The PDK used here is ASAP7 with modified .lib files: the timing, capacitance and power values were changed, while the .lef, .gds and wire RC files are unchanged. All results below are for the modified .lib, and differ from what the original PDK gives.

**config.mk**
```make
export PLATFORM = asap7
export DESIGN_NAME = uart_rx_frame
export DESIGN_NICKNAME = d
export VERILOG_FILES = /design/src/rtl/uart_rx_frame.sv
export SDC_FILE = /design/constraint.sdc
export NUM_CORES = 1
export LEC_CHECK = 0
export ABC_AREA = 1
export BUFFER_PORTS_ARGS = -buffer_cell BUFx3_ASAP7_75t_R
export CAP_MARGIN = 15
export CORE_ASPECT_RATIO = 0.9
export CORE_MARGIN = 2.5
export CORE_UTILIZATION = 63
export CORNER = TC
export CTS_BUF_LIST = BUFx4_ASAP7_75t_R
export DETAILED_ROUTE_END_ITERATION = 12
export PLACE_DENSITY = 0.84
export SYNTH_ARGS = -nofsm -noshare
export SYNTH_HDL_FRONTEND = slang
export SYNTH_SLANG_ARGS = --single-unit
export TC_NLDM_LIB_FILES = /design/modified/asap7sc7p5t_AO_RVT_TT_nldm_211120.lib /design/modified/asap7sc7p5t_INVBUF_RVT_TT_nldm_220122.lib /design/modified/asap7sc7p5t_OA_RVT_TT_nldm_211120.lib /design/modified/asap7sc7p5t_SIMPLE_RVT_TT_nldm_211120.lib /design/modified/asap7sc7p5t_SEQ_RVT_TT_nldm_220123.lib
```
**constraint.sdc**
```tcl
# times in ps, capacitances in fF
create_clock -name CLK -period 360 [get_ports CLK]
set_input_delay 0 -clock CLK [delete_from_list [all_inputs] [get_ports CLK]]
set_output_delay 0 -clock CLK [all_outputs]
set_load 1 [all_outputs]
```
**src/rtl/uart_rx_frame.sv**
```systemverilog
// uart_rx_frame: parametrised UART receive engine with input synchroniser, 3-sample majority
// voting, optional parity, 1/2 stop bits and post-reset arming. Define UART_RX_BREAK_DET_EN for break detection.
module uart_rx_frame #(
  parameter int DATA_WIDTH     = 8,
  parameter int PRESCALE_WIDTH = 6
) (
  input  logic                      CLK,
  input  logic                      RST,
  input  logic                      RX_IN,
  input  logic                      PAR_EN,
  input  logic                      PAR_TYP,
  input  logic                      STOP_BITS,
  input  logic [PRESCALE_WIDTH-1:0] Prescale,
  output logic [DATA_WIDTH-1:0]     P_DATA,
  output logic                      Data_Valid,
  output logic                      Par_Err,
  output logic                      Stp_Err,
  output logic                      Busy,
  output logic                      Break_Det
);

  typedef enum logic [2:0] {
    S_IDLE,
    S_START,
    S_DATA,
    S_PARITY,
    S_STOP
  } state_t;

  localparam int IDX_W = (DATA_WIDTH > 1) ? $clog2(DATA_WIDTH) : 1;

  state_t                    r_state;
  logic                      r_sync1;
  logic                      r_sync2;
  logic [1:0]                r_sync_primed;
  logic                      r_armed;
  logic [PRESCALE_WIDTH-1:0] r_prescale;
  logic [PRESCALE_WIDTH-1:0] r_edge_cnt;
  logic [IDX_W-1:0]          r_bit_idx;
  logic                      r_par_en;
  logic                      r_par_typ;
  logic                      r_stop_bits;
  logic                      r_stop_idx;
  logic                      r_samp0;
  logic                      r_samp1;
  logic [DATA_WIDTH-1:0]     r_shadow;
  logic [DATA_WIDTH-1:0]     r_p_data;
  logic                      r_par_bad;
  logic                      r_stp_bad;
  logic                      r_data_valid;
  logic                      r_par_err;
  logic                      r_stp_err;
  logic                      r_busy;
`ifdef UART_RX_BREAK_DET_EN
  logic                      r_all_zero;
  logic                      r_break_det;
`endif

  logic                      w_rx_s;
  logic                      w_vote;
  logic                      w_vote_cyc;
  logic                      w_wrap;
  logic                      w_stp_now;
  logic                      w_final_stop;
  logic [PRESCALE_WIDTH-1:0] w_half;
  logic [PRESCALE_WIDTH-1:0] w_half_m1;
  logic [PRESCALE_WIDTH-1:0] w_half_p1;
  logic [PRESCALE_WIDTH-1:0] w_last;

  // r_sync_primed keeps the reset value of the synchroniser from arming the receiver,
  // so a line held low across reset is never mistaken for idle-then-start.
  always_ff @(posedge CLK) begin
    if (RST) begin
      r_sync1       <= 1'b1;
      r_sync2       <= 1'b1;
      r_sync_primed <= 2'b00;
    end else begin
      r_sync1       <= RX_IN;
      r_sync2       <= r_sync1;
      r_sync_primed <= {r_sync_primed[0], 1'b1};
    end
  end

  assign w_rx_s       = r_sync2;
  assign w_half       = r_prescale >> 1;
  assign w_half_m1    = w_half - PRESCALE_WIDTH'(1);
  assign w_half_p1    = w_half + PRESCALE_WIDTH'(1);
  assign w_last       = r_prescale - PRESCALE_WIDTH'(1);
  assign w_vote       = (r_samp0 & r_samp1) | (r_samp0 & w_rx_s) | (r_samp1 & w_rx_s);
  assign w_vote_cyc   = (r_edge_cnt == w_half_p1);
  assign w_wrap       = (r_edge_cnt == w_last);
  assign w_stp_now    = r_stp_bad | ~w_vote;
  assign w_final_stop = (r_stop_idx == r_stop_bits);

  // NOTE: every register here uses <= so all reads in this block see pre-edge values;
  // later assignments in the same cycle deliberately override earlier defaults.
  always_ff @(posedge CLK) begin
    if (RST) begin
      r_state      <= S_IDLE;
      r_armed      <= 1'b0;
      r_prescale   <= '0;
      r_edge_cnt   <= '0;
      r_bit_idx    <= '0;
      r_par_en     <= 1'b0;
      r_par_typ    <= 1'b0;
      r_stop_bits  <= 1'b0;
      r_stop_idx   <= 1'b0;
      r_samp0      <= 1'b1;
      r_samp1      <= 1'b1;
      r_shadow     <= '0;
      r_p_data     <= '0;
      r_par_bad    <= 1'b0;
      r_stp_bad    <= 1'b0;
      r_data_valid <= 1'b0;
      r_par_err    <= 1'b0;
      r_stp_err    <= 1'b0;
      r_busy       <= 1'b0;
`ifdef UART_RX_BREAK_DET_EN
      r_all_zero   <= 1'b1;
      r_break_det  <= 1'b0;
`endif
    end else begin
      r_data_valid <= 1'b0;
      r_par_err    <= 1'b0;
      r_stp_err    <= 1'b0;
`ifdef UART_RX_BREAK_DET_EN
      r_break_det  <= 1'b0;
`endif
      if (w_rx_s && r_sync_primed[1]) r_armed <= 1'b1;

      if (r_state != S_IDLE) begin
        r_edge_cnt <= w_wrap ? '0 : r_edge_cnt + PRESCALE_WIDTH'(1);
        if (r_edge_cnt == w_half_m1) r_samp0 <= w_rx_s;
        if (r_edge_cnt == w_half)    r_samp1 <= w_rx_s;
`ifdef UART_RX_BREAK_DET_EN
        if (w_vote_cyc) r_all_zero <= r_all_zero & ~w_vote;
`endif
      end

      case (r_state)
        S_IDLE: begin
          r_edge_cnt <= '0;
          r_bit_idx  <= '0;
          // The detection cycle itself is edge 0 of the start bit, so counting resumes at 1.
          if (r_armed && !w_rx_s) begin
            r_state     <= S_START;
            r_busy      <= 1'b1;
            r_edge_cnt  <= PRESCALE_WIDTH'(1);
            r_prescale  <= Prescale;
            r_par_en    <= PAR_EN;
            r_par_typ   <= PAR_TYP;
            r_stop_bits <= STOP_BITS;
            r_stop_idx  <= 1'b0;
            r_par_bad   <= 1'b0;
            r_stp_bad   <= 1'b0;
`ifdef UART_RX_BREAK_DET_EN
            r_all_zero  <= 1'b1;
`endif
          end
        end

        S_START: begin
          if (w_vote_cyc && w_vote) begin
            r_state    <= S_IDLE;
            r_busy     <= 1'b0;
            r_edge_cnt <= '0;
          end else if (w_wrap) begin
            r_state <= S_DATA;
          end
        end

        S_DATA: begin
          if (w_vote_cyc) r_shadow <= {w_vote, r_shadow[DATA_WIDTH-1:1]};
          if (w_wrap) begin
            if (r_bit_idx == IDX_W'(DATA_WIDTH - 1)) begin
              r_bit_idx <= '0;
              r_state   <= r_par_en ? S_PARITY : S_STOP;
            end else begin
              r_bit_idx <= r_bit_idx + IDX_W'(1);
            end
          end
        end

        S_PARITY: begin
          if (w_vote_cyc && (w_vote != (^r_shadow ^ r_par_typ))) r_par_bad <= 1'b1;
          if (w_wrap) r_state <= S_STOP;
        end

        S_STOP: begin
          if (w_wrap) r_stop_idx <= 1'b1;
          // The final stop bit completes at its vote, not its wrap, to allow minimum-length stops.
          if (w_vote_cyc) begin
            if (!w_vote) r_stp_bad <= 1'b1;
            if (w_final_stop) begin
              r_state    <= S_IDLE;
              r_busy     <= 1'b0;
              r_edge_cnt <= '0;
              if (!r_par_bad && !w_stp_now) begin
                r_p_data     <= r_shadow;
                r_data_valid <= 1'b1;
              end else begin
                r_par_err <= r_par_bad;
                r_stp_err <= w_stp_now;
              end
`ifdef UART_RX_BREAK_DET_EN
              if (r_all_zero && !w_vote) begin
                r_break_det <= 1'b1;
                r_armed     <= 1'b0;
              end
`endif
            end
          end
        end

        default: begin
          r_state <= S_IDLE;
          r_busy  <= 1'b0;
        end
      endcase
    end
  end

  assign P_DATA     = r_p_data;
  assign Data_Valid = r_data_valid;
  assign Par_Err    = r_par_err;
  assign Stp_Err    = r_stp_err;
  assign Busy       = r_busy;
`ifdef UART_RX_BREAK_DET_EN
  assign Break_Det  = r_break_det;
`else
  assign Break_Det  = 1'b0;
`endif

endmodule

```
**asap7_excerpts/config.mk**
```make
# From asap7/config.mk (excerpt)
# The design's config.mk overrides what is set with ?=.
export DONT_USE_CELLS          = *x1p*_ASAP7* *xp*_ASAP7*
export DONT_USE_CELLS          += SDF* ICG*
export PLACE_DENSITY ?= 0.60
export MIN_ROUTING_LAYER       ?= M2
export MIN_CLK_ROUTING_LAYER   ?= M4
export MAX_ROUTING_LAYER       ?= M7
```
**asap7_excerpts/tech.lef**
```lef
# From asap7/lef/asap7_tech_1x_201209.lef (excerpt)
LAYER M2
  TYPE ROUTING ;
  DIRECTION HORIZONTAL ;
  WIDTH 0.018 ;
  PITCH 0.045 0.036 ;
END M2
LAYER M3
  TYPE ROUTING ;
  DIRECTION VERTICAL ;
  PITCH 0.036 ;
  WIDTH 0.018 ;
END M3
LAYER M4
  TYPE ROUTING ;
  DIRECTION HORIZONTAL ;
  PITCH 0.048 ;
  WIDTH 0.024 ;
END M4
LAYER M5
  TYPE ROUTING ;
  DIRECTION VERTICAL ;
  PITCH 0.048 ;
  WIDTH 0.024 ;
END M5
LAYER M6
  TYPE ROUTING ;
  DIRECTION HORIZONTAL ;
  PITCH 0.064 ;
  WIDTH 0.032 ;
END M6
LAYER M7
  TYPE ROUTING ;
  DIRECTION VERTICAL ;
  PITCH 0.064 ;
  WIDTH 0.032 ;
  TYPE ROUTING ;
  DIRECTION VERTICAL ;
END M7
# From asap7/lef/asap7sc7p5t_28_R_1x_220121a.lef (excerpt)
SITE asap7sc7p5t
  CLASS CORE ;
  SIZE 0.054 BY 0.270 ;
END asap7sc7p5t
```
**asap7_excerpts/setRC.tcl**
```tcl
# From asap7/setRC.tcl (excerpt)
# Resistance in kohm and capacitance in fF, per um of wire. Final timing uses extracted values instead.
set_layer_rc -layer M2 -resistance 4.62311E-02 -capacitance 1.84542E-01
set_layer_rc -layer M3 -resistance 3.63251E-02 -capacitance 1.53955E-01
set_layer_rc -layer M4 -resistance 2.03083E-02 -capacitance 1.89434E-01
set_layer_rc -layer M5 -resistance 1.93005E-02 -capacitance 1.71593E-01
set_layer_rc -layer M6 -resistance 1.18619E-02 -capacitance 1.76146E-01
set_layer_rc -layer M7 -resistance 1.25311E-02 -capacitance 1.47030E-01
set_wire_rc -signal -resistance 3.23151E-02 -capacitance 1.73323E-01
set_wire_rc -clock -resistance 5.13971E-02 -capacitance 1.44549E-01
```
**asap7_excerpts/modified/cells.lib**
```liberty
/* modified .lib (not the original values) */
/* An excerpt, not the whole library; the values are the modified ones that the flow read. It holds,
   for a selection of cell families, the type with the most instances after synthesis of the first
   run. It also covers part of the worst setup path after synthesis of the first run. Delay tables
   are given for some arcs of that path, cut to the rows and columns near its slews and loads. Where
   several tables fit an arc's edges, the slowest sets its delay; tables that set no delay on this
   path are left out. Further tables are examples, with their first few index points only. All files
   have the units and conditions of the first. Everything else is left out. */
/* /design/modified/asap7sc7p5t_AO_RVT_TT_nldm_211120.lib (modified) */
library (asap7sc7p5t_AO_RVT_TT_nldm_211120) {
  delay_model : table_lookup;
  capacitive_load_unit (1,ff);
  leakage_power_unit : "1pW";
  time_unit : "1ps";
  voltage_unit : "1V";
  nom_voltage : 0.7;
  lu_table_template (delay_template_7x7_x1) {
    variable_1 : input_net_transition;
    variable_2 : total_output_net_capacitance;
  }
  cell (AO21x1_ASAP7_75t_R) {
    area : 0.08748;
    leakage_power () {
      value : 82.5064;
    }
    pin (Y) {
      direction : output;
      function : "(A1 * A2) + (B)";
      timing () {
        related_pin : "B";
        timing_sense : positive_unate;
        timing_type : combinational;
        when : "(!A1 * A2)";
        cell_rise (delay_template_7x7_x1) {
          index_1 ("20, 40, 80");
          index_2 ("1.44, 2.88");
          values ( \
            "24.6047, 31.2899", \
            "29.3879, 36.1451", \
            "35.8965, 42.6098" \
          );
        }
      }
    }
    pin (A1) {
      direction : input;
      capacitance : 0.639429;
      rise_capacitance : 0.639429;
      fall_capacitance : 0.629601;
    }
    pin (A2) {
      direction : input;
      capacitance : 0.655523;
      rise_capacitance : 0.655523;
      fall_capacitance : 0.655051;
    }
    pin (B) {
      direction : input;
      capacitance : 0.656348;
      rise_capacitance : 0.649186;
      fall_capacitance : 0.656348;
    }
  }
}
/* /design/modified/asap7sc7p5t_INVBUF_RVT_TT_nldm_220122.lib (modified) */
library (asap7sc7p5t_INVBUF_RVT_TT_nldm_211120) {
  lu_table_template (delay_template_7x7_x1) {
    variable_1 : input_net_transition;
    variable_2 : total_output_net_capacitance;
  }
  cell (BUFx2_ASAP7_75t_R) {
    area : 0.0729;
    leakage_power () {
      value : 125.512;
    }
    pin (Y) {
      direction : output;
      function : "A";
      timing () {
        related_pin : "A";
        timing_sense : positive_unate;
        timing_type : combinational;
        cell_rise (delay_template_7x7_x1) {
          index_1 ("5, 10");
          index_2 ("1.44, 2.88");
          values ( \
            "23.9947, 28.6926", \
            "26.5135, 31.1126" \
          );
        }
      }
    }
    pin (A) {
      direction : input;
      capacitance : 0.662506;
      rise_capacitance : 0.662506;
      fall_capacitance : 0.662445;
    }
  }
  cell (INVx1_ASAP7_75t_R) {
    area : 0.04374;
    leakage_power () {
      value : 62.9253;
    }
    pin (Y) {
      direction : output;
      function : "!A";
      timing () {
        related_pin : "A";
        timing_sense : negative_unate;
        timing_type : combinational;
        cell_rise (delay_template_7x7_x1) {
          index_1 ("10, 20, 40");
          index_2 ("0.72, 1.44, 2.88, 5.76, 11.52");
          values ( \
            "12.0051, 16.0299, 23.8918, 39.6584, 70.9893", \
            "15.9986, 21.0707, 29.2071, 44.7914, 75.9577", \
            "21.6521, 28.5641, 38.9658, 55.1474, 86.2679" \
          );
        }
      }
    }
    pin (A) {
      direction : input;
      capacitance : 0.719116;
      rise_capacitance : 0.719116;
      fall_capacitance : 0.718791;
    }
  }
}
/* /design/modified/asap7sc7p5t_OA_RVT_TT_nldm_211120.lib (modified) */
library (asap7sc7p5t_OA_RVT_TT_nldm_211120) {
  lu_table_template (delay_template_7x7_x1) {
    variable_1 : input_net_transition;
    variable_2 : total_output_net_capacitance;
  }
  cell (OA21x2_ASAP7_75t_R) {
    area : 0.10206;
    leakage_power () {
      value : 115.584;
    }
    pin (Y) {
      direction : output;
      function : "(A1 * B) + (A2 * B)";
      timing () {
        related_pin : "A1";
        timing_sense : positive_unate;
        timing_type : combinational;
        cell_rise (delay_template_7x7_x1) {
          index_1 ("5, 10");
          index_2 ("1.44, 2.88, 5.76");
          values ( \
            "31.1317, 36.5748, 46.0222", \
            "33.3764, 38.8158, 48.2516" \
          );
        }
      }
    }
    pin (A1) {
      direction : input;
      capacitance : 0.587965;
      rise_capacitance : 0.579974;
      fall_capacitance : 0.587965;
    }
    pin (A2) {
      direction : input;
      capacitance : 0.619984;
      rise_capacitance : 0.618959;
      fall_capacitance : 0.619984;
    }
    pin (B) {
      direction : input;
      capacitance : 0.607013;
      rise_capacitance : 0.607013;
      fall_capacitance : 0.599018;
    }
  }
}
/* /design/modified/asap7sc7p5t_SIMPLE_RVT_TT_nldm_211120.lib (modified) */
library (asap7sc7p5t_SIMPLE_RVT_TT_nldm_211120) {
  lu_table_template (delay_template_7x7_x1) {
    variable_1 : input_net_transition;
    variable_2 : total_output_net_capacitance;
  }
  power_lut_template (power_template_7x7_x1) {
    variable_1 : input_transition_time;
    variable_2 : total_output_net_capacitance;
  }
  cell (AND3x1_ASAP7_75t_R) {
    area : 0.08748;
    leakage_power () {
      value : 106.806;
    }
    pin (Y) {
      direction : output;
      function : "(A * B * C)";
      timing () {
        related_pin : "A";
        timing_sense : positive_unate;
        timing_type : combinational;
        cell_rise (delay_template_7x7_x1) {
          index_1 ("5, 10");
          index_2 ("0.72, 1.44");
          values ( \
            "26.0648, 30.5659", \
            "27.6068, 32.1642" \
          );
        }
      }
    }
    pin (A) {
      direction : input;
      capacitance : 0.772579;
      rise_capacitance : 0.771724;
      fall_capacitance : 0.772579;
    }
    pin (B) {
      direction : input;
      capacitance : 0.72445;
      rise_capacitance : 0.72445;
      fall_capacitance : 0.708842;
    }
    pin (C) {
      direction : input;
      capacitance : 0.7235;
      rise_capacitance : 0.7235;
      fall_capacitance : 0.706453;
    }
  }
  cell (MAJx2_ASAP7_75t_R) {
    area : 0.13122;
    leakage_power () {
      value : 196.641;
    }
    pin (Y) {
      direction : output;
      function : "(A * B) + (A * C) + (B * C)";
      timing () {
        related_pin : "A";
        timing_sense : positive_unate;
        timing_type : combinational;
        cell_rise (delay_template_7x7_x1) {
          index_1 ("5, 10");
          index_2 ("1.44, 2.88, 5.76");
          values ( \
            "22.8968, 26.9598, 33.8584", \
            "24.4554, 28.5103, 35.4086" \
          );
        }
      }
    }
    pin (A) {
      direction : input;
      capacitance : 0.770927;
      rise_capacitance : 0.770458;
      fall_capacitance : 0.770927;
    }
    pin (B) {
      direction : input;
      capacitance : 1.45475;
      rise_capacitance : 1.44321;
      fall_capacitance : 1.45475;
    }
    pin (C) {
      direction : input;
      capacitance : 1.23712;
      rise_capacitance : 1.23712;
      fall_capacitance : 1.23605;
    }
  }
  cell (NAND2x1_ASAP7_75t_R) {
    area : 0.08748;
    leakage_power () {
      value : 73.9008;
    }
    pin (Y) {
      direction : output;
      function : "(!A) + (!B)";
      timing () {
        related_pin : "A";
        timing_sense : negative_unate;
        timing_type : combinational;
        cell_fall (delay_template_7x7_x1) {
          index_1 ("20, 40, 80");
          index_2 ("1.44, 2.88");
          values ( \
            "10.7755, 14.4219", \
            "13.3735, 17.6358", \
            "16.8206, 22.2755" \
          );
        }
      }
      internal_power () {
        related_pin : "B";
        rise_power (power_template_7x7_x1) {
          index_1 ("5, 10");
          index_2 ("0.72, 1.44");
          values ( \
            "0.261758, 0.272171", \
            "0.25146, 0.259619" \
          );
        }
      }
    }
    pin (A) {
      direction : input;
      capacitance : 1.0892;
      rise_capacitance : 1.0892;
      fall_capacitance : 1.04937;
    }
    pin (B) {
      direction : input;
      capacitance : 1.08936;
      rise_capacitance : 1.08773;
      fall_capacitance : 1.08936;
    }
  }
  cell (NOR2x1_ASAP7_75t_R) {
    area : 0.08748;
    leakage_power () {
      value : 50.8789;
    }
    pin (Y) {
      direction : output;
      function : "(!A * !B)";
      timing () {
        related_pin : "A";
        timing_sense : negative_unate;
        timing_type : combinational;
        cell_rise (delay_template_7x7_x1) {
          index_1 ("10, 20");
          index_2 ("0.72, 1.44");
          values ( \
            "8.8276, 11.1422", \
            "10.7817, 13.3573" \
          );
        }
      }
      internal_power () {
        related_pin : "B";
        rise_power (power_template_7x7_x1) {
          index_1 ("5, 10");
          index_2 ("0.72, 1.44");
          values ( \
            "0.28054, 0.286038", \
            "0.271645, 0.280105" \
          );
        }
      }
    }
    pin (A) {
      direction : input;
      capacitance : 1.12152;
      rise_capacitance : 1.07939;
      fall_capacitance : 1.12152;
    }
    pin (B) {
      direction : input;
      capacitance : 1.13924;
      rise_capacitance : 1.13924;
      fall_capacitance : 1.13648;
    }
  }
  cell (OR2x2_ASAP7_75t_R) {
    area : 0.08748;
    leakage_power () {
      value : 171.212;
    }
    pin (Y) {
      direction : output;
      function : "(A) + (B)";
      timing () {
        related_pin : "A";
        timing_sense : positive_unate;
        timing_type : combinational;
        cell_rise (delay_template_7x7_x1) {
          index_1 ("5, 10");
          index_2 ("1.44, 2.88, 5.76");
          values ( \
            "26.9137, 31.8213, 40.6002", \
            "29.48, 34.4107, 43.1937" \
          );
        }
      }
    }
    pin (A) {
      direction : input;
      capacitance : 0.628329;
      rise_capacitance : 0.614368;
      fall_capacitance : 0.628329;
    }
    pin (B) {
      direction : input;
      capacitance : 0.645747;
      rise_capacitance : 0.645747;
      fall_capacitance : 0.644253;
    }
  }
  cell (TIELOx1_ASAP7_75t_R) {
    area : 0.04374;
    leakage_power () {
      value : 1.63903;
    }
    pin (L) {
      direction : output;
      function : "0";
    }
  }
  cell (XOR2x2_ASAP7_75t_R) {
    area : 0.16038;
    leakage_power () {
      value : 186.65;
    }
    pin (Y) {
      direction : output;
      function : "(A * !B) + (!A * B)";
      timing () {
        related_pin : "A";
        timing_sense : positive_unate;
        timing_type : combinational;
        when : "!B";
        cell_rise (delay_template_7x7_x1) {
          index_1 ("5, 10, 20");
          index_2 ("1.44, 2.88");
          values ( \
            "32.4762, 37.9841", \
            "34.1769, 39.681", \
            "37.3304, 42.8088" \
          );
        }
      }
    }
    pin (A) {
      direction : input;
      capacitance : 1.16946;
      rise_capacitance : 1.06572;
      fall_capacitance : 1.16946;
    }
    pin (B) {
      direction : input;
      capacitance : 1.23448;
      rise_capacitance : 1.23448;
      fall_capacitance : 1.22471;
    }
  }
}
/* /design/modified/asap7sc7p5t_SEQ_RVT_TT_nldm_220123.lib (modified) */
library (asap7sc7p5t_SEQ_RVT_TT_nldm_220123) {
  lu_table_template (delay_template_7x7) {
    variable_1 : input_net_transition;
    variable_2 : total_output_net_capacitance;
  }
  power_lut_template (passive_power_template_7x1) {
    variable_1 : input_transition_time;
  }
  cell (DFFHQNx1_ASAP7_75t_R) {
    area : 0.2916;
    leakage_power () {
      value : 190.682;
    }
    pin (QN) {
      direction : output;
      function : "IQN";
      timing () {
        related_pin : "CLK";
        timing_sense : non_unate;
        timing_type : rising_edge;
        cell_fall (delay_template_7x7) {
          index_1 ("5, 10");
          index_2 ("2.88, 5.76");
          values ( \
            "54.2293, 65.6615", \
            "55.8285, 67.261" \
          );
        }
      }
    }
    pin (CLK) {
      direction : input;
      capacitance : 0.602915;
      rise_capacitance : 0.602573;
      fall_capacitance : 0.602915;
      internal_power () {
        when : "(!D * !QN)";
        fall_power (passive_power_template_7x1) {
          index_1 ("5, 10, 20");
          values ( \
            "0.671389, 0.667374, 0.660472" \
          );
        }
      }
    }
    pin (D) {
      direction : input;
      capacitance : 0.709704;
      rise_capacitance : 0.709704;
      fall_capacitance : 0.705747;
    }
    ff (IQN,IQNN) {
      clocked_on : "CLK";
      next_state : "!D";
    }
  }
}
```
Results with the modified .lib:
Use of the excerpt's cells after synthesis of the first run

Cells by type:

| library cell                  | count | total area (um^2) |
|---|---|---|
| NAND2x1                       | 81    | 7.086 |
| NOR2x1                        | 65    | 5.686 |
| DFFHQNx1                      | 51    | 14.872 |
| INVx1                         | 49    | 2.143 |
| AO21x1                        | 19    | 1.662 |
| OA21x2                        | 18    | 1.837 |
| AND3x1                        | 11    | 0.962 |
| XOR2x2                        | 9     | 1.443 |
| BUFx2                         | 7     | 0.510 |
| OR2x2                         | 2     | 0.175 |
| MAJx2                         | 1     | 0.131 |
| TIELOx1                       | 1     | 0.044 |
| types not in the excerpt (20) | 109   | 14.770 |
| total                         | 423   | 51.322 |

Cell delays on the worst setup path before layout of the first run

OpenSTA, ideal clock, no wires.

Path type: register to register
Clock arrival at the launching flip-flop: 0.0 ps

Arc by arc:

| library cell | arc       | edge in and out | input transition (ps) | load capacitance (fF) | arc delay (ps) | arrival at the output (ps) |
|---|---|---|---|---|---|---|
| DFFHQNx1     | CLK to QN | rise to fall    | 0.0                   | 3.30                  | 54.3           | 54.3 |
| INVx1        | A to Y    | fall to rise    | 34.6                  | 3.30                  | 38.7           | 92.9 |
| NOR2x1       | B to Y    | rise to fall    | 49.5                  | 3.70                  | 25.2           | 118.1 |
| INVx1        | A to Y    | fall to rise    | 28.4                  | 1.79                  | 26.4           | 144.5 |
| NOR2x1       | B to Y    | rise to fall    | 31.5                  | 2.42                  | 17.3           | 161.8 |
| INVx1        | A to Y    | fall to rise    | 23.6                  | 2.46                  | 28.5           | 190.3 |
| AO21x1       | B to Y    | rise to rise    | 36.8                  | 2.18                  | 32.1           | 222.4 |
| NAND2x1      | A to Y    | rise to fall    | 26.8                  | 1.84                  | 12.7           | 235.1 |
| INVx1        | A to Y    | fall to rise    | 14.4                  | 1.09                  | 16.0           | 251.2 |
| NAND2x1      | B to Y    | rise to fall    | 19.1                  | 2.15                  | 12.4           | 263.6 |
| NOR2x1       | B to Y    | fall to rise    | 15.4                  | 2.28                  | 14.2           | 277.8 |
| NOR2x1       | B to Y    | rise to fall    | 20.1                  | 1.12                  | 10.8           | 288.5 |
| NOR2x1       | A to Y    | fall to rise    | 17.7                  | 0.71                  | 10.3           | 298.8 |

Data arrival time: 298.8 ps
Data required time: 341.6 ps
Setup slack: 42.7 ps

Results with the modified .lib:
==> results of run 1 <==
tightest hold or removal path, delay by kind of cell:
kind,cells,cell delay [ps]
AOI/OAI and AO/OA,1,46
buffers and inverters,3,70
power groups by stage:
stage	sequential [mW]	combinational (mW)	clock, mW
3_3_place_gp	0.244	0.270	0
6_report	0.235	0.281	0.111
4_1_cts	0.235	0.280	0.112
3_5_place_dp	0.244	0.273	0
2_1_floorplan	0.243	0.246	0
5_1_grt	0.236	0.293	0.116
worst paths after layout:
kind	from	to	slack [ps]
worst max register to register	r_state[0]$_SDFFE_PP0P_	r_prescale[2]$_SDFFE_PP0P_	12
worst min-delay path	PAR_TYP	r_par_typ$_SDFFE_PP0P_	6
worst max-delay path	r_state[0]$_SDFFE_PP0P_	r_prescale[2]$_SDFFE_PP0P_	12
worst min register to register	r_sync1$_SDFF_PP1_	r_sync2$_SDFF_PP1_	41
repair_timing:
action	in CTS	in global routing
setup buffers	0	0
hold endpoints to repair	25	0
resized for setup	0	4
setup endpoints to repair	0	21
hold buffers	30	0
synthesized netlist by cell type (6+ instances only):
| cell type | instances |
|---|---|
| AO21x1 | 19 |
| NOR2x1 | 65 |
| BUFx2 | 7 |
| NOR3x1 | 10 |
| NAND2x2 | 6 |
| INVx1 | 49 |
| NOR2x2 | 6 |
| OA21x2 | 18 |
| NAND2x1 | 81 |
| AND3x1 | 11 |
| NAND3x1 | 24 |
| XOR2x2 | 9 |
| INVx2 | 10 |
| DFFHQNx1 | 51 |
| AOI21x1 | 17 |
| AOI211x1 | 10 |
cells by family (layout without fill, tap and decap cells):
kind of cell,Yosys count,after routing,share of synthesized area (%)
buffers and inverters,78,135,9.06
AO/OA/AOI/OAI,67,67,14.8
AND/OR/NAND/NOR,212,212,42.8
flip-flops,51,51,29.0
adder cells (fa/ha/maj),1,1,0.256
XOR/XNOR,13,13,4.06
other,1,1,0.0852
through the flow:
step | cell area (µm²) | std cells | util [%]
global placement | 54.5 | 502 | 71.2
detailed placement | 54.5 | 502 | 71.2
finish | 57.5 | 540 | 75.1
floorplan | 51.3 | 423 | -
CTS | 57.4 | 540 | 75.0
global route | 57.5 | 540 | 75.1
metal layers:
layer	global-route usage, %	vias up	part of all wire, %
M1	-	1430	-
M2	12.9	1780	41
M3	11.8	112	49
M4	1.59	17	7.0
M5	1.14	0	1.9
M6	0	0	0
M7	0	-	0
state kept, by name (all words and copies together) (netlist names), 2 cells and up:
register,count
P_DATA,8
r_shadow,8
r_prescale,6
r_sync_primed,2
r_state,3
r_bit_idx,3
r_edge_cnt,6
cell type report:
type	count	area, µm²
multi-input cells	293	31.8
fillers	375	19.0
flip-flops and latches	51	14.9
repair buffers	62	5.07
inverters	65	3.22
well taps	60	1.75
clock buffers	5	0.510
clock inverters	3	0.262
tie cells	1	0.0437
==> run metrics, run 1 <==
Antenna Cells=0; total power=627 µW; Chip Height=13.6 µm; Post-Syn Nets=435; M3 wire length=438 µm; Max clock buf depth=2; worst-path cell with the longest stage delay=DFFHQNx1; critical path launch point type=flip-flop; Post-Synthesis Cells=423; Psw=242 µW; synth warn=1; share of cells above drive strength 1=29.4%; Worst IR Drop VDD=0.00378 V; Synth top area share=29.0%; Slew Viols, Final=0; outcome=finished clean; GRT Total Usage=5.72%; # setup viols final=0; M2 wire length=367 µm; TNS Setup=0 ps; I/O pin count=25; HPWL Detailed=696 µm; leakage=45.1 nW; number of synthesized register bits=51; critical path, cell by cell=NAND2x1 -> NOR2x1 -> AND3x1 -> BUFx4f -> OA21x2 -> OA21x2 -> BUFx2; Root Driver=BUFx4; worst hold path class=input pin to flip-flop; period utilization=96.6%; die width=14.5 µm; worst skew pair latency=91 ps; Vias=3339; number of global-route vias before repair=3278; worst slew pin tran=136 ps; Hold Fails Final Rpt=0; family with the most delay on the worst path=simple AND/OR/NAND/NOR gates; Final WS setup=12.1 ps; Cell variety after synth=32; global-route wire length before repair=1.49 mm; Post-synth ARST share=0%; CP bufs+invs=2; full die area=197 µm²; Core Region=76.5 µm²; mapped cell area=51.3 µm²; Net Sw Frac=38.7%; Max Cap Viol=0; FP Rows=30; fin crit period=348 ps; initial drt markers=38; Crit Path Class=flip-flop to flip-flop; antenna viol nets, final=0; relative slew slack=57.4%; Clock power frac=17.7%; Worst Reg-to-Reg Cells=7; CP most frequent cell=OA21x2; achievable clock frequency=2870 MHz; M4 wire len=62 µm; Final GP Congestion=0.563; clk sinks=51; Place WS=8.33 ps; Total Routed Length=886 µm; leading area contributor after synthesis=DFFHQNx1; commonest cells after routing, fill and taps aside=81 x NAND2x1, 65 x NOR2x1, 49 x DFFHQNx1, 48 x INVx1; drt wl/cell=1.64 µm; cell-internal power=385 µW; ys flop type=DFFHQNx1; total gr overflow=0; cts bufs inserted=5; top cells by area, synth=DFFHQNx1 29%, NAND2x1 14%, NOR2x1 11%, NAND3x1 7.5%, INVx1 4.2%; WHS=5.88 ps; # port buffers=23; drt first pass iters=3; WP data arrival=426 ps; CTS tree=done; sequential-to-total area share from yosys stat=29.0%; CP peak stage delay=73 ps; DR DRC count=0; largest net degree at the start of global routing=26; Critical Path Stages=7; Nets=491; WHS Path Cells=4; mean post-synth cell area=0.121 µm²; Flop pwr share=37.4%; CP Capture Type=flip-flop; unrepaired setup endpoints after global routing=no; CP required=438 ps; Max FO, Critical Path=10; final clock skew=8.15 ps; clock transition at the registers of the reported paths=49 ps; number of vias per cell=6.18; Initial Util=67.0%; P&R area growth vs syn=12.1%; PwrDens=10900 mW/mm²; H-Tree Level Count=2; Comb pwr share=44.8%; leading cell type in the layout, fill and taps excluded=NAND2x1
Power figures use the tool's default switching activity.
==> inputs of run 2 (changes only) <==
--- a/config.mk
+++ b/config.mk
@@ -10,11 +10,10 @@
 export CAP_MARGIN = 15
 export CORE_ASPECT_RATIO = 0.9
 export CORE_MARGIN = 2.5
-export CORE_UTILIZATION = 63
+export CORE_UTILIZATION = 61
 export CORNER = TC
-export CTS_BUF_LIST = BUFx4_ASAP7_75t_R
 export DETAILED_ROUTE_END_ITERATION = 12
-export PLACE_DENSITY = 0.84
+export PLACE_DENSITY = 0.82
 export SYNTH_ARGS = -nofsm -noshare
 export SYNTH_HDL_FRONTEND = slang
 export SYNTH_SLANG_ARGS = --single-unit
Results with the modified .lib:
==> run 2 against run 1 <==
Worst setup slack improved by 2.1 ps. Sequential power about the same. Clock skew increased by 3.0 ps. Clock power increased by 14%. Final cell count increased by 0.37%. Routed wire length decreased by 1.6%. Critical endpoint is now r_edge_cnt[2]$_SDFF_PP0_. Count of clock-buffer cells in the layout increased by 1. Critical path type unchanged. First-iteration DRC count increased by 37%. Die area increased by 2.1%. Maximum frequency increased by 0.60%. Sequential cell count unchanged. Via count increased by 0.27%.
==> run metrics, run 2 (synthesis gave the netlist of run 1 again) <==
H-Tree Level Count=2 (unchanged); worst slew pin tran=144 ps (+7.23 ps); highest metal used=M5; Hold Fails Final Rpt=0 (unchanged); clk sinks=51 (unchanged); Post-Place Cells=503 (+0.20%); Max clock buf depth=2 (unchanged); worst hold path class=input pin to flip-flop; Worst IR Drop VDD=0.00438 V (+16%); worst-path cell with the longest stage delay=DFFHQNx1; leakage=44.7 nW (-0.90%); cts bufs inserted=5 (unchanged); Slew Viols, Final=0 (unchanged); DR DRC count=0 (unchanged); CP peak stage delay=93 ps (+20 ps); relative slew slack=55.1% (-2.3 points); Final GP Congestion=0.551 (-2.0%); HPWL Detailed=680 µm (-2.3%); worst skew pair latency=94 ps (+3 ps); share of cells above drive strength 1=29.2% (-0.21 points); post-CTS setup buffers=0 (unchanged); Max FO, Critical Path=6 (-4); # setup viols final=0 (unchanged); full die area=201 µm² (+2.1%); Initial Util=63.8% (-3.3 points); period utilization=96.1% (-0.58 points); fin crit period=346 ps (-2.08 ps); initial drt markers=52 (+37%); CP required=437 ps (about the same); achievable clock frequency=2890 MHz (+0.60%); # port buffers=23 (unchanged); CP Capture Type=flip-flop; M2 wire length=384 µm (+4.6%); crit path from=r_prescale[5]$_SDFFE_PP0P_; PwrDens=11100 mW/mm² (+2.2%); commonest cells after routing, fill and taps aside=81 x NAND2x1, 65 x NOR2x1, 49 x DFFHQNx1, 49 x INVx1, 37 x BUFx2; unrepaired setup endpoints after global routing=no; drt first pass iters=3 (unchanged); FP Rows=31 (+3.3%); critical path, cell by cell=INVx4 -> NOR2x2 -> INVx2 -> NAND2x2 -> INVx2 -> NAND2x1 -> NOR2x1 -> NAND3x1 -> NAND2x1 -> NAND3x1 -> AND3x1; clock transition at the registers of the reported paths=79 ps (+30 ps); WHS=1.78 ps (-4.10 ps); r2r startpoint=r_prescale[5]$_SDFFE_PP0P_; leading cell type in the layout, fill and taps excluded=NAND2x1; HP Start=RST; final non-filler cell total=542 (+0.37%); number of vias per cell=6.18 (-0.10%); GRT Total Usage=5.41% (-0.30 points); Crit Path Class=flip-flop to flip-flop; global-route wire length before repair=1.47 mm (-1.5%); number of global-route vias before repair=3187 (-2.8%); Total Routed Length=872 µm (-1.6%); CTS tree=done; P&R area growth vs syn=12.4%; drt wl/cell=1.61 µm (-1.9%); Vias=3348 (+0.27%); total power=643 µW (+2.5%); Max Cap Viol=0 (unchanged); Core Region=80.5 µm² (+5.1%); total gr overflow=0 (unchanged); M4 wire len=67 µm (+8.1%); largest net degree at the start of global routing=26 (unchanged); M3 wire length=407 µm (-7.1%); Nets=492 (+0.20%); critical path launch point type=flip-flop; Antenna Cells=0 (unchanged); die width=14.7 µm (+1.1%); final clock skew=11.2 ps (+3.03 ps); TNS Setup=0 ps (unchanged); antenna viol nets, final=0 (unchanged); Chip Height=13.7 µm (+1.0%); Root Driver=BUFx2; WP data arrival=423 ps (-4 ps); outcome=finished clean; I/O pin count=25 (unchanged)
==> run 2: cell types whose count changed in the layout (fill, tap and decap cells not counted), sizes merged <==
cell	before	now
INV	68	66
BUF	67	69
==> run 2: area by class of cell <==
type	count	area, µm²
Timing Repair Buffer	63	5.10
Clock buffer	6	0.802
Tie cell	1	0.0437
Tap cell	62	1.81
Inverter	65	3.21
Sequential cell	51	14.9
Clock inverter	1	0.0875
Multi-Input combinational cell	293	31.8
Fill cell	418	22.7
==> run 2: layer usage <==
metal | GRT usage (%) | vias to the layer above
M2 | 13.1 | 1765
M7 | 0 | -
M4 | 1.62 | 17
M6 | 0 | 0
M3 | 10.5 | 135
M1 | - | 1431
M5 | 0.881 | 0
==> run 2: what timing repair did <==
item	in CTS	in global routing
pin swaps	0	0
setup endpoints to repair	3	19
gates resized for setup	1	1
hold buffers	32	0
endpoints found under the hold margin	28	0
==> run 2: worst max-delay path: cells and delay by family, from the launching register on <==
kind / cells / cell delay [ps]
simple gates: 8 / 169
flops: 1 / 93
buf+inv: 3 / 63
==> run 2: power breakdown <==
part           switching (mW)  total, mW  internal (mW)  leakage [nW]
Sequential             0.0141      0.235          0.221          9.39
Combinational           0.158      0.282          0.123          34.2
Clock                  0.0664      0.126         0.0596          1.10
==> run 2: worst paths after layout <==
check	cells after the start	to	slack [ps]
setup / recovery	11	r_edge_cnt[2]$_SDFF_PP0_	14
hold / removal	4	r_sync_primed[1]$_SDFF_PP0_	2
setup reg to reg	11	r_edge_cnt[2]$_SDFF_PP0_	14
hold reg to reg	1	r_sync2$_SDFF_PP1_	41
==> run 2: per-stage QoR <==
step	instance area, µm²	util, %	worst slack (ps)
after global placement	54.5	67.7	13.1
final	57.7	71.7	14.2
after global routing	57.7	71.7	4.60
after CTS	57.7	71.7	5.50
after floorplan	51.3	-	42.7
after detailed placement	54.5	67.7	7.79
==> inputs of run 3 (changes only) <==
--- a/config.mk
+++ b/config.mk
@@ -10,10 +10,10 @@
 export CAP_MARGIN = 15
 export CORE_ASPECT_RATIO = 0.9
 export CORE_MARGIN = 2.5
-export CORE_UTILIZATION = 61
+export CORE_UTILIZATION = 64
 export CORNER = TC
 export DETAILED_ROUTE_END_ITERATION = 12
-export PLACE_DENSITY = 0.82
+export PLACE_DENSITY = 0.85
 export SYNTH_ARGS = -nofsm -noshare
 export SYNTH_HDL_FRONTEND = slang
 export SYNTH_SLANG_ARGS = --single-unit
==> constraint.sdc (replaced) <==
# times in ps, capacitances in fF
create_clock -name CLK -period 416 [get_ports CLK]
set_input_delay 0 -clock CLK [delete_from_list [all_inputs] [get_ports CLK]]
set_output_delay 0 -clock CLK [all_outputs]
set_load 1 [all_outputs]
Results with the modified .lib:
==> run 3 against run 2 <==
Critical path depth down 5. Clock power down 33%. Global-route usage up 0.099 points. Largest power group unchanged. Largest cell class unchanged. Maximum frequency down 8.6%. Count of clock-buffer cells in the layout unchanged. Non-clock buffer count down 5. Routed wire length down 2.4%. Highest routed layer unchanged. Worst setup slack better by 23 ps. Sequential share of layout area up 0.33 points. Critical endpoint is now r_stop_bits$_SDFFE_PP0P_. Register-to-register slack better by 23 ps.
==> run metrics, run 3 (synthesis gave the netlist of run 1 again) <==
Vias=3315 (-0.99%); clock transition at the registers of the reported paths=76 ps (-3 ps); Worst IR Drop VDD=0.00342 V (-22%); M2 wire length=364 µm (-5.2%); M3 wire length=401 µm (-1.5%); CTS tree=done; # port buffers=23 (unchanged); leading cell type in the layout, fill and taps excluded=NAND2x1; largest net degree at the start of global routing=26 (unchanged); Nets=487 (-1.0%); GRT Total Usage=5.51% (+0.099 points); die width=14.4 µm (-1.6%); total gr overflow=0 (unchanged); Root Driver=BUFx2; worst slew pin tran=141 ps (-2.68 ps); cell-internal power=322 µW (-20%); relative slew slack=56.0% (+0.84 points); worst-path cell with the longest stage delay=OA211x2; WP data arrival=473 ps (+51 ps); HP Start=RST; Max Cap Viol=0 (unchanged); Max clock buf depth=2 (unchanged); unrepaired setup endpoints after global routing=no; Final GP Congestion=0.580 (+5.3%); achievable clock frequency=2640 MHz (-8.6%); PwrDens=9280 mW/mm² (-17%); Slew Viols, Final=0 (unchanged); r2r startpoint=r_state[2]$_SDFFE_PP0P_; WHS Path Cells=4 (unchanged); cts bufs inserted=5 (unchanged); WHS=5.62 ps (+3.84 ps); Clock power frac=16.0% (-3.6 points); worst skew pair latency=93 ps (about the same); drt wl/cell=1.59 µm (-1.3%); Net Sw Frac=38.9% (+1.8 points); Total Routed Length=851 µm (-2.4%); number of vias per cell=6.18 (+0.12%); internal reg-to-reg setup slack=38 ps (+23 ps); M4 wire len=73 µm (+9.0%); number of global-route vias before repair=3206 (+0.60%); clk sinks=51 (unchanged); critical path launch point type=flip-flop; Core Region=76.1 µm² (-5.4%); leakage=43.7 nW (-2.4%); FP Rows=30 (-3.2%); RR Endpoint=r_stop_bits$_SDFFE_PP0P_; critical path, cell by cell=INVx1 -> NOR2x1 -> AND3x1 -> INVx1 -> OA211x2 -> BUFx2; antenna viol nets, final=0 (unchanged); drt first pass iters=3 (unchanged); share of cells above drive strength 1=28.2% (-1.0 points); TNS Setup=0 ps (unchanged); period utilization=91.0% (-5.1 points); I/O pin count=25 (unchanged); Hold Path End=r_sync_primed[1]$_SDFF_PP0_; H-Tree Level Count=2 (unchanged); fin crit period=378 ps (+32.5 ps); global-route wire length before repair=1.47 mm (about the same); Max FO, Critical Path=12 (+6); Worst Reg-to-Reg Cells=6 (-5); CP Capture Type=flip-flop; Psw=205 µW (-14%); Antenna Cells=0 (unchanged); Flop pwr share=38.8% (+2.2 points); final clock skew=10.1 ps (-1.11 ps); initial drt markers=75 (+44%); # setup viols final=0 (unchanged); P&R area growth vs syn=10.8%; Chip Height=13.5 µm (-1.5%); instance area at placement=53.9 µm² (-1.0%); full die area=195 µm² (-3.0%); CP peak stage delay=85 ps (-8 ps); Crit Path Class=flip-flop to flip-flop; Initial Util=67.4% (+3.6 points); worst hold path class=input pin to flip-flop; DR DRC count=0 (unchanged); post-route cell area=56.9 µm² (-1.4%); CP required=511 ps (+74 ps); HPWL Detailed=685 µm (+0.60%); Comb pwr share=45.2% (+1.4 points); outcome=finished clean; commonest cells after routing, fill and taps aside=81 x NAND2x1, 65 x NOR2x1, 51 x DFFHQNx1, 49 x INVx1, 37 x BUFx2; CP most frequent cell=INVx1; Hold Fails Final Rpt=0 (unchanged)
-- run 3: cell count changes in the layout (fill, tap and decap cells not counted) --
cell | before | now
BUFx4f | 0 | 1
INVx3 | 3 | 4
BUFx3 | 30 | 26
BUFx6f | 1 | 0
DFFHQNx2 | 2 | 0
DFFHQNx1 | 49 | 51
BUFx24 | 1 | 0
-- run 3: worst max-delay path: cells and delay by family, from the launching register on --
family                 cells  cell delay (ps)
AOI/OAI and AO/OA          1               85
DFF                        1               74
and+or+nand+nor            2               81
buffers and inverters      3              139
-- run 3: layout make-up --
class                           instances  area (µm²)
Fill cell                             393        19.2
Multi-Input combinational cell        293        31.8
Timing Repair Buffer                   58        4.61
Tap cell                               60        1.75
Clock inverter                          2       0.160
Tie cell                                1      0.0437
Clock buffer                            6       0.481
Sequential cell                        51        14.9
Inverter                               65        3.21
-- run 3: per-layer routing --
| metal | track usage (%) | share of wire, % |
|---|---|---|
| M6 | 0 | 0 |
| M5 | 0.706 | 1.4 |
| M7 | 0 | 0 |
| M3 | 10.8 | 47 |
| M4 | 1.44 | 8.6 |
| M2 | 13.6 | 43 |
-- run 3: timing repair --
item                      4_1_cts  5_1_grt
setup buffers                   0        0
hold buffers                   31        1
resized for setup               0        0
hold endpoints to repair       31        1
-- run 3: power by group through the flow --
stage	clock network, mW	logic, mW	registers, mW
floorplan	0	0.213	0.210
global placement	0	0.230	0.212
detailed placement	0	0.233	0.212
CTS	0.0847	0.239	0.205
global route	0.0879	0.249	0.206
finish	0.0842	0.239	0.205
-- run 3: through the flow --
stage / cells / setup slack (ps) / power (mW) / util, %
floorplan: 423 / 98.7 / 0.423 / -
global placement: 496 / 65.2 / 0.441 / 70.8
detailed placement: 496 / 62.7 / 0.445 / 70.8
CTS: 535 / 39.0 / 0.528 / 74.6
global route: 536 / 26.1 / 0.543 / 74.7
finish: 536 / 37.6 / 0.528 / 74.7
-- run 3: worst max-delay path by stage --
stage / from / endpoint / slack (ps) / depth (start not counted)
3_3_place_gp: r_prescale[1]$_SDFFE_PP0P_ / r_state[2]$_SDFFE_PP0P_ / 65 / 14
4_1_cts: r_state[2]$_SDFFE_PP0P_ / r_stop_bits$_SDFFE_PP0P_ / 39 / 6
2_1_floorplan: r_state[2]$_SDFFE_PP0P_ / r_state[2]$_SDFFE_PP0P_ / 99 / 12
6_report: r_state[2]$_SDFFE_PP0P_ / r_stop_bits$_SDFFE_PP0P_ / 38 / 6
3_5_place_dp: r_prescale[1]$_SDFFE_PP0P_ / r_state[2]$_SDFFE_PP0P_ / 63 / 14
5_1_grt: r_state[2]$_SDFFE_PP0P_ / r_stop_bits$_SDFFE_PP0P_ / 26 / 6
